`src/rtl/load_store_queue.sv`:
```
`default_nettype none
// ============================================================================
//  Module   : load_store_queue
//  Purpose  : Memory-side functional unit of the Tomasulo core. Holds lw/sw
//             operations in program order, snoops the CDB for missing
//             operands and executes the head entry against an internal
//             word-addressed data RAM. Load results return on the CDB through
//             the require/requireAC handshake.
//  Ports    : clk, nRST (async, active-high)
//             WEN/opIn/baseData/baseLabel/storeData/storeLabel/offset - issue
//             BCEN/BClabel/BCdata                                  - CDB snoop
//             requireAC                                            - CDB grant
//             isFull, labelOut                                     - to issue
//             require, resultData, resultLabel                     - to CDB
//  Revision : 1.0 - initial release
// ============================================================================
module load_store_queue #(
    parameter int         DEPTH       = 4,
    parameter logic [3:0] LABEL_BASE  = 4'd12,
    parameter int         MEM_WORDS   = 64,
    parameter int         MEM_LATENCY = 2
) (
    input  logic        clk,
    input  logic        nRST,
    input  logic        WEN,
    input  logic        opIn,
    input  logic [31:0] baseData,
    input  logic [3:0]  baseLabel,
    input  logic [31:0] storeData,
    input  logic [3:0]  storeLabel,
    input  logic [31:0] offset,
    input  logic        BCEN,
    input  logic [3:0]  BClabel,
    input  logic [31:0] BCdata,
    input  logic        requireAC,
    output logic        isFull,
    output logic [3:0]  labelOut,
    output logic        require,
    output logic [31:0] resultData,
    output logic [3:0]  resultLabel
);

    localparam int c_ptr_w = (DEPTH > 1) ? $clog2(DEPTH) : 1;
    localparam int c_cnt_w = $clog2(DEPTH + 1);
    localparam int c_idx_w = (MEM_WORDS > 1) ? $clog2(MEM_WORDS) : 1;
    localparam int c_lat_w = (MEM_LATENCY > 1) ? $clog2(MEM_LATENCY) : 1;

    localparam logic [c_ptr_w-1:0] c_last_slot = c_ptr_w'(DEPTH - 1);
    localparam logic [c_cnt_w-1:0] c_full_cnt  = c_cnt_w'(DEPTH);
    localparam logic [c_lat_w-1:0] c_lat_last  = c_lat_w'(MEM_LATENCY - 1);

    typedef enum logic [1:0] {
        ST_IDLE  = 2'd0,
        ST_ADDR  = 2'd1,
        ST_MEM   = 2'd2,
        ST_BCAST = 2'd3
    } state_t;

    // Queue entry storage
    logic [DEPTH-1:0] valid_q, valid_d;
    logic [DEPTH-1:0] op_q,    op_d;
    logic [31:0]      base_q      [DEPTH];
    logic [31:0]      base_d      [DEPTH];
    logic [3:0]       base_lbl_q  [DEPTH];
    logic [3:0]       base_lbl_d  [DEPTH];
    logic [31:0]      store_q     [DEPTH];
    logic [31:0]      store_d     [DEPTH];
    logic [3:0]       store_lbl_q [DEPTH];
    logic [3:0]       store_lbl_d [DEPTH];
    logic [31:0]      off_q       [DEPTH];
    logic [31:0]      off_d       [DEPTH];

    // Pointers, occupancy and execution state
    logic [c_ptr_w-1:0] head_q,  head_d;
    logic [c_ptr_w-1:0] tail_q,  tail_d;
    logic [c_cnt_w-1:0] count_q, count_d;
    state_t             state_q, state_d;
    logic [c_lat_w-1:0] lat_q,   lat_d;
    logic [c_idx_w-1:0] idx_q,   idx_d;
    logic [31:0]        res_data_q,  res_data_d;
    logic [3:0]         res_label_q, res_label_d;

    // Data RAM (not reset)
    logic [31:0] mem_q [MEM_WORDS];

    logic               w_enq;
    logic               w_pop;
    logic               w_mem_we;
    logic               w_head_ready;
    logic [29:0]        w_word;
    logic [c_idx_w-1:0] w_idx;
    logic [3:0]         w_in_store_lbl;

    function automatic logic [c_ptr_w-1:0] ptr_inc(input logic [c_ptr_w-1:0] p);
        return (p == c_last_slot) ? '0 : p + c_ptr_w'(1);
    endfunction

    assign isFull      = (count_q == c_full_cnt);
    assign labelOut    = LABEL_BASE + 4'(tail_q);
    assign require     = (state_q == ST_BCAST);
    assign resultData  = res_data_q;
    assign resultLabel = res_label_q;

    assign w_enq          = WEN && !isFull;
    assign w_head_ready   = valid_q[head_q] && (base_lbl_q[head_q] == 4'd0)
                            && (store_lbl_q[head_q] == 4'd0);
    assign w_in_store_lbl = opIn ? storeLabel : 4'd0;

    // Word address: byte address with the low two bits dropped, folded into RAM
    assign w_word = 30'((base_q[head_q] + off_q[head_q]) >> 2);
    assign w_idx  = c_idx_w'(w_word % 30'(MEM_WORDS));

    always_comb begin
        valid_d     = valid_q;
        op_d        = op_q;
        base_d      = base_q;
        base_lbl_d  = base_lbl_q;
        store_d     = store_q;
        store_lbl_d = store_lbl_q;
        off_d       = off_q;
        head_d      = head_q;
        tail_d      = tail_q;
        state_d     = state_q;
        lat_d       = lat_q;
        idx_d       = idx_q;
        res_data_d  = res_data_q;
        res_label_d = res_label_q;
        w_pop       = 1'b0;
        w_mem_we    = 1'b0;

        // CDB snoop on resident entries
        if (BCEN && (BClabel != 4'd0)) begin
            for (int i = 0; i < DEPTH; i++) begin
                if (valid_q[i] && (base_lbl_q[i] == BClabel)) begin
                    base_d[i]     = BCdata;
                    base_lbl_d[i] = 4'd0;
                end
                if (valid_q[i] && (store_lbl_q[i] == BClabel)) begin
                    store_d[i]     = BCdata;
                    store_lbl_d[i] = 4'd0;
                end
            end
        end

        case (state_q)
            ST_IDLE: begin
                if (w_head_ready) begin
                    state_d = ST_ADDR;
                end
            end
            ST_ADDR: begin
                idx_d   = w_idx;
                lat_d   = '0;
                state_d = ST_MEM;
            end
            ST_MEM: begin
                if (lat_q == c_lat_last) begin
                    if (op_q[head_q]) begin
                        w_mem_we = 1'b1;
                        w_pop    = 1'b1;
                        state_d  = ST_IDLE;
                    end else begin
                        res_data_d  = mem_q[idx_q];
                        res_label_d = LABEL_BASE + 4'(head_q);
                        state_d     = ST_BCAST;
                    end
                end else begin
                    lat_d = lat_q + c_lat_w'(1);
                end
            end
            ST_BCAST: begin
                // The slot (and thus its tag) is freed only once the CDB accepts
                if (requireAC) begin
                    w_pop   = 1'b1;
                    state_d = ST_IDLE;
                end
            end
            default: state_d = ST_IDLE;
        endcase

        if (w_pop) begin
            valid_d[head_q] = 1'b0;
            head_d          = ptr_inc(head_q);
        end

        // The tail slot is never valid while not full, so the enqueue write
        // cannot collide with the snoop or pop updates above.
        if (w_enq) begin
            valid_d[tail_q]     = 1'b1;
            op_d[tail_q]        = opIn;
            off_d[tail_q]       = offset;
            base_d[tail_q]      = baseData;
            base_lbl_d[tail_q]  = baseLabel;
            store_d[tail_q]     = storeData;
            store_lbl_d[tail_q] = w_in_store_lbl;
            if (BCEN && (baseLabel != 4'd0) && (BClabel == baseLabel)) begin
                base_d[tail_q]     = BCdata;
                base_lbl_d[tail_q] = 4'd0;
            end
            if (BCEN && (w_in_store_lbl != 4'd0) && (BClabel == w_in_store_lbl)) begin
                store_d[tail_q]     = BCdata;
                store_lbl_d[tail_q] = 4'd0;
            end
            tail_d = ptr_inc(tail_q);
        end

        count_d = count_q + c_cnt_w'(w_enq) - c_cnt_w'(w_pop);
    end

    always_ff @(posedge clk or posedge nRST) begin
        if (nRST) begin
            valid_q     <= '0;
            op_q        <= '0;
            head_q      <= '0;
            tail_q      <= '0;
            count_q     <= '0;
            state_q     <= ST_IDLE;
            lat_q       <= '0;
            idx_q       <= '0;
            res_data_q  <= '0;
            res_label_q <= '0;
            for (int i = 0; i < DEPTH; i++) begin
                base_q[i]      <= '0;
                base_lbl_q[i]  <= '0;
                store_q[i]     <= '0;
                store_lbl_q[i] <= '0;
                off_q[i]       <= '0;
            end
        end else begin
            valid_q     <= valid_d;
            op_q        <= op_d;
            base_q      <= base_d;
            base_lbl_q  <= base_lbl_d;
            store_q     <= store_d;
            store_lbl_q <= store_lbl_d;
            off_q       <= off_d;
            head_q      <= head_d;
            tail_q      <= tail_d;
            count_q     <= count_d;
            state_q     <= state_d;
            lat_q       <= lat_d;
            idx_q       <= idx_d;
            res_data_q  <= res_data_d;
            res_label_q <= res_label_d;
        end
    end

    // Reset forces IDLE, which deasserts the write enable, so an in-flight
    // store is dropped rather than committed.
    always_ff @(posedge clk) begin
        if (w_mem_we) begin
            mem_q[idx_q] <= store_q[head_q];
        end
    end

endmodule
`default_nettype wire
```
`config.mk`:
```
export PLATFORM = ihp-sg13g2
export DESIGN_NAME = load_store_queue
export DESIGN_NICKNAME = d
export VERILOG_FILES = /design/src/rtl/load_store_queue.sv
export SDC_FILE = /design/constraint.sdc
export NUM_CORES = 2
export LEC_CHECK = 0
export BUFFER_PORTS_ARGS = -buffer_cell sg13g2_buf_2
export CORE_MARGIN = 20
export CORE_UTILIZATION = 56
export DETAILED_ROUTE_END_ITERATION = 10
export HOLD_SLACK_MARGIN = 0.12
export PLACE_DENSITY = 0.9
export SKIP_CTS_REPAIR_TIMING = 1
export SLEW_MARGIN = 0
export SYNTH_ARGS = -nofsm -noshare
export SYNTH_HDL_FRONTEND = slang
export SYNTH_SLANG_ARGS = --single-unit
```
`constraint.sdc`:
```
create_clock -name clk -period 5.2 [get_ports clk]
set_clock_uncertainty 0.1 [all_clocks]
set_input_delay 0.26 -clock clk [delete_from_list [all_inputs] [get_ports clk]]
set_output_delay 0.26 -clock clk [all_outputs]
set_load 0.01 [all_outputs]
```
== Word level (Yosys, flattened, before mapping) ==
Memory sizes are Yosys's and may differ from the RTL's. A register that Yosys moved wholly into a read port is not among the register bits.
Index checks and enable logic that the tools add are counted.
Operators by class
  magnitude comparators: 7
  bitwise logic cells: 9
  muxes and demuxes: 82
  reductions and logical operators: 29
  equality and inequality tests: 19
  $mul: 0
  add/sub/neg operators: 8
  divide/modulo/power cells: 0
  shifts and indexed selects: 0
Operators with widths (count)
  128-bit two-way mux: 6
  128-bit bitwise mux: 5
  32-bit two-way mux: 11
  32-bit binary-select mux with 2-bit select: 3
  16-bit two-way mux: 6
  32-bit demux with 2-bit select: 1
  4-bit two-way mux: 16
  4-bit equality test: 10
  16-bit bitwise AND: 2
  16-bit bitwise mux: 2
  8-bit two-way mux: 4
  1-bit logical AND: 19
  4-bit binary-select mux with 2-bit select: 2
  16-bit NOT: 1
  2-bit two-way mux: 6
  4-bit nonzero test: 3
  1-bit two-way mux: 11
  3-bit by 3-bit adder with 4-bit output (first input constant): 2
  8-bit adder: 1
  4-bit demux with 2-bit select: 1
  2-bit equality test (second input constant): 4
  4-bit zero test: 2
  2-bit one-hot mux with 4 select lines: 1
  3-bit >= comparator (second input constant): 2
  23 further kinds: 33
Storage, ports and cells
  logic and storage cells: 184
  memories: 1
  ROM bits: 0
  output and inout port bits: 42
  flip-flop bits (word level): 444
  memory bits (writable): 2048
  latch bits: 0
  input port bits: 146
Memory list
  mem_q: depth 64, bits a word 32, rd ports 1, clocked after memory_dff 1, wr ports 1, line 84  | logic [31:0] mem_q [MEM_WORDS];

== Longest topological paths before layout ==
  depth after elaboration: 9
  mapped depth: 13
  mapped depth without buffers: 7

== Worst setup path after synthesis ==
OpenSTA, ideal clock, no wires.
  kind: reg2reg
  start: register idx_q[2]
  end: register res_data_q[16], in the netlist resultData[16] (read register of mem_q)
  cell stages (with the launch flop): 10
  buffers on the path: 4
  data arrival time: 1285 ps
  setup time: 125 ps
  data required time: 4975 ps
  setup slack: 3690 ps
  clock period less this slack: 1510 ps
  path through: dfrbpq_1 -> buf_16 -> buf_16 -> buf_8 -> buf_4 -> mux4_1 -> mux2_1 -> a221oi_1 -> and4_1 -> a22oi_1
RTL lines
  start, declared: line 79  | logic [c_idx_w-1:0] idx_q, idx_d;
  start signal, assigned: line 242  | idx_q <= idx_d;
  end, declared: line 80  | logic [31:0] res_data_q, res_data_d;

== Worst setup path in the final report ==
  start: register head_q[0]
  end: memory mem_q[57][11]
Between the ends
  cells in the longest elaborated chain, start to end: 7
  elaborated cells on any way between the ends: 11
  classes of those cells: mux: 10; bitwise: 1
RTL lines
  start, declared: line 74  | logic [c_ptr_w-1:0] head_q, head_d;
  start signal, assigned: line 214  | head_q <= '0;
  start signal, assigned: line 237  | head_q <= head_d;
  1-bit binary-select mux with 2-bit select: line 158  | if (op_q[head_q]) begin
  1-bit two-way mux (not written as such): line 158
  1-bit two-way mux: line 158
  1-bit two-way mux: line 157  | if (lat_q == c_lat_last) begin
  1-bit two-way mux: line 145  | case (state_q)
  1-bit two-way mux: line 251  | if (w_mem_we) begin
  1-bit two-way mux (not written as such): line 252  | mem_q[idx_q] <= store_q[head_q];
  end, declared: line 84
Several ways; a longest one is shown, not always the timed one. The select of a mux whose other input is x is not followed.

==> run_results.csv <==
group,metric,value,unit
floorplanning,die-area,0.4184,mm²
final_layout,fin_area,0.2331,mm²
detailed_routing,wl,565100,µm
final_layout,area_delta_synth_final,13.03,%
final_layout,multi_input_area,0.07063,mm²
critical_path,reg2reg_from,"head_q[0]$_DFFE_PP0P_",
critical_path,cp_data_arrival_time,4.00,ns
detailed_routing,wl_per_cell,41.42,µm
clock_tree,cts_tree,"built",
critical_path,critPathLaunchType,"flip-flop",
critical_path,cp.depth,12,
placement,place.gp.congestion,0.6010,
sta,tightestPinTransition,1.734,ns
detailed_routing,drt_iter0_drc,12330,
critical_path,path_class,"flip-flop to flip-flop",
synth,syn_avg_cell_area,19.39,µm²
sta,slew_headroom,30.85,%
critical_path,critPathMostFrequentCell,"buf_1",
critical_path,critical_path.max_fanout,8,
sta,finalHoldViolCount,0,
critical_path,worst_r2r_endpoint,"mem_q[57][11]$_DFFE_PP_",
critical_path,crit_chain,"buf_1 -> buf_1 -> buf_1 -> buf_1 -> buf_1 -> buf_1 -> buf_1 -> o21ai_1 -> buf_1 -> buf_1 -> buf_1 -> o21ai_1",
clock_tree,numClockSinks,2331,
critical_path,slowest_delay,0.99,ns
final_layout,final_cells,13650,
floorplanning,rows,159,
detailed_routing,dr.pass1.iters,6,
placement,io_buffers,137,
placement,dp.cells,13100,
synth,synth_largest_area_cell,"dfrbpq_1",
job,cap_violations,0,
global_routing,grt.overflow.total,0,
critical_path,endpoint,"mem_q[57][11]$_DFFE_PP_",
run_status,outcome,"finished with violations",
run_status,violations,"fanout limit",
sta,fmax,0.2651,GHz
placement,post_dp_cell_area,0.2126,mm²
final_layout,drive_gt1_share,5.108,%
critical_path,crit_path_end_kind,"flip-flop",
floorplanning,num_tap_cells,0,
final_layout,fin_nets,13760,
power,power_leakage,10.17,µW
power,p_total,66530,µW
critical_path,cp_slowest_cell,"o21ai_1",
floorplanning,die_h,646.9,µm
synth,ys.flop_type,"dfrbpq_1",
synth,yosys-top-cells-area,"dfrbpq_1 (55%), o21ai_1 (11%), nand2_1 (8.4%)",
critical_path,r2r_slack,1.43,ns
global_routing,antenna_found_initial,6,
synth,synth-seq-cells,2331,
power,ir_worst_vdd,15.23,mV
final_layout,fillCellCount,15080,
sta,post-route-period-util,72.55,%
detailed_routing,viasPerCell,7.411,
floorplanning,io_pins,188,
final_layout,seq_area,0.1142,mm²
synth,ys_seq_area_share,55.38,%
global_routing,grt_usage,16.43,%
clock_tree,cts_inserted_buffers,373,
sta,slew_violations,0,
floorplanning,die_w,646.9,µm
sta,setup_tns,0,ns
min_path,hp-class,"flip-flop to flip-flop",
detailed_routing,vias,101100,
sta,layout_min_cycle_time,3.773,ns
final_layout,antennaDiodeCount,0,
floorplanning,initial_core_util,56.60,%
critical_path,cp_num_buf_inv,10,
global_routing,grt_max_degree,17,
global_routing,grt_pass1_wl,793500,µm
sta,fanout_violations,1,
sta,setup_viol,0,
global_routing,grt_pass1_vias,92940,
critical_path,worstRegToRegCells,12,
synth,synth_cell_types,40,
synth,netlist.area_leader.share,55.38,%
critical_path,cp_top_family,"buffers and inverters",
clock_tree,clk_latency,0.47,ns
detailed_routing,ant_nets,0,
critical_path,worstSetupStartpoint,"head_q[0]$_DFFE_PP0P_",
synth,yosys_warnings,1,
clock_tree,ctsRootBufferMaster,"buf_16",
floorplanning,fp.coreArea,0.3644,mm²
power,power.density,285.4,mW/mm²
detailed_routing,drc,0,
placement,dpl.hpwl,378700,µm
critical_path,cp.required,5.43,ns
clock_tree,cts_buffer_depth,4,
synth,synthCells,10630,
clock_tree,htreeDepth,6,
sta,rsz0062_at_grt,"false",
synth,synth.cell_area,0.2062,mm²
clock_tree,clk_pin_slew_worst_paths,0.03,ns
## worst min-delay path, cell delays in order, from the launching register on
cell      delay, ns
dfrbpq_1       0.17
nand2_1        0.03
o21ai_1        0.04
## state kept, by name (all words and copies together) (netlist names)
signal and cells:
mem_q 2048, store_q 128, base_q 32, off_q 32
resultData 32, base_lbl_q 16, store_lbl_q 16, idx_q 6
op_q 4, valid_q 4, count_q 3, resultLabel 3
head_q 2, state_q 2, tail_q 2, lat_q 1
## how the worst min path moves through the flow
stage                            start  slack, ns  cells past startpoint                      end
6_report       mem_q[15][27]$_DFFE_PP_       0.18                      2  mem_q[15][27]$_DFFE_PP_
5_1_grt                     BCdata[12]       0.13                      4    store_q[76]$_DFF_PP0_
4_1_cts                     BCdata[17]      -0.28                      3    store_q[81]$_DFF_PP0_
3_5_place_dp   mem_q[18][10]$_DFFE_PP_       0.18                      2  mem_q[18][10]$_DFFE_PP_
3_3_place_gp   mem_q[40][19]$_DFFE_PP_       0.17                      2  mem_q[40][19]$_DFFE_PP_
2_1_floorplan   mem_q[37][7]$_DFFE_PP_       0.16                      2   mem_q[37][7]$_DFFE_PP_
## layout make-up
| class | instances | share of cell area [%] |
|---|---|---|
| tie cells | 2050 | 6.382 |
| inverters | 83 | 0.2016 |
| multi-input cells | 6986 | 30.30 |
| flip-flops and latches | 2331 | 48.99 |
| repair buffers | 1793 | 6.310 |
| clock buffers | 402 | 7.822 |
## report_power, final
group	switching (µW)	internal [µW]
Clock	5830	11200
Combinational	12700	5600
Sequential	1620	29500
Total	20100	46400
## per-stage QoR
stage                     utilization, %  hold slack [ns]  worst slack (ns)
after floorplan                        -           0.1612             2.218
after global placement             58.35           0.1701             1.518
after detailed placement           58.35           0.1755             1.496
after CTS                          63.36          -0.2834             1.425
after global routing               63.98           0.1313             1.189
final                              63.98           0.1797             1.427
## metal layers
metal   vias to the layer above  GRT usage, %  routed length [µm]
Metal5                        -        0.4557                8121
Metal4                      670         4.965               97530
Metal3                    10310         23.84              223500
Metal2                    47100         38.18              236000
Metal1                    43040             -                   -
## cell usage in the layout (no fill, tap or decap), types with 2 or more instances in the layout
| master | n |
|---|---|
| a21o_1 | 30 |
| a21oi_1 | 183 |
| a21oi_2 | 2 |
| a221oi_1 | 210 |
| a22oi_1 | 547 |
| and2_1 | 49 |
| and3_1 | 8 |
| and4_1 | 4 |
| buf_1 | 1460 |
| buf_16 | 402 |
| buf_2 | 182 |
| buf_4 | 10 |
| buf_8 | 2 |
| dfrbpq_1 | 2331 |
| dlygate4sd3_1 | 139 |
| inv_1 | 77 |
| inv_2 | 4 |
| inv_4 | 2 |
| mux2_1 | 469 |
| mux4_1 | 163 |
| nand2_1 | 2382 |
| nand2_2 | 71 |
| nand2b_1 | 15 |
| nand3_1 | 69 |
| nand3b_1 | 2 |
| nand4_1 | 16 |
| nor2_1 | 174 |
| nor2_2 | 16 |
| nor2b_1 | 16 |
| nor2b_2 | 2 |
| nor3_1 | 30 |
| nor4_1 | 20 |
| nor4_2 | 3 |
| o21ai_1 | 2431 |
| or2_1 | 15 |
| or4_1 | 3 |
| tiehi | 2050 |
| xnor2_1 | 18 |
| xor2_1 | 36 |
## Yosys cell counts (all sizes together), types with 2 or more instances
cell / number
a21o: 30
a21oi: 185
a221oi: 210
a22oi: 547
and2: 49
and3: 8
and4: 4
buf: 1233
dfrbpq: 2331
inv: 83
mux2: 469
mux4: 163
nand2: 2453
nand2b: 15
nand3: 69
nand3b: 2
nand4: 16
nor2: 190
nor2b: 18
nor3: 31
nor4: 23
o21ai: 2431
or2: 15
or4: 3
xnor2: 18
xor2: 36
## kinds of logic (layout without fill, tap and decap cells)
family / Yosys count / count (layout) / synth area share, %
AO/OA/AOI/OAI: 3403 / 3403 / 16.05
AND/OR/NAND/NOR: 2897 / 2897 / 10.67
flip-flops: 2331 / 2331 / 55.38
buffers and inverters: 1316 / 2278 / 10.38
multiplexers: 632 / 632 / 7.138
XOR/XNOR: 54 / 54 / 0.3801
other: 1 / 2050 / 0.003519
Note: power is estimated with default switching activity, not from simulation.
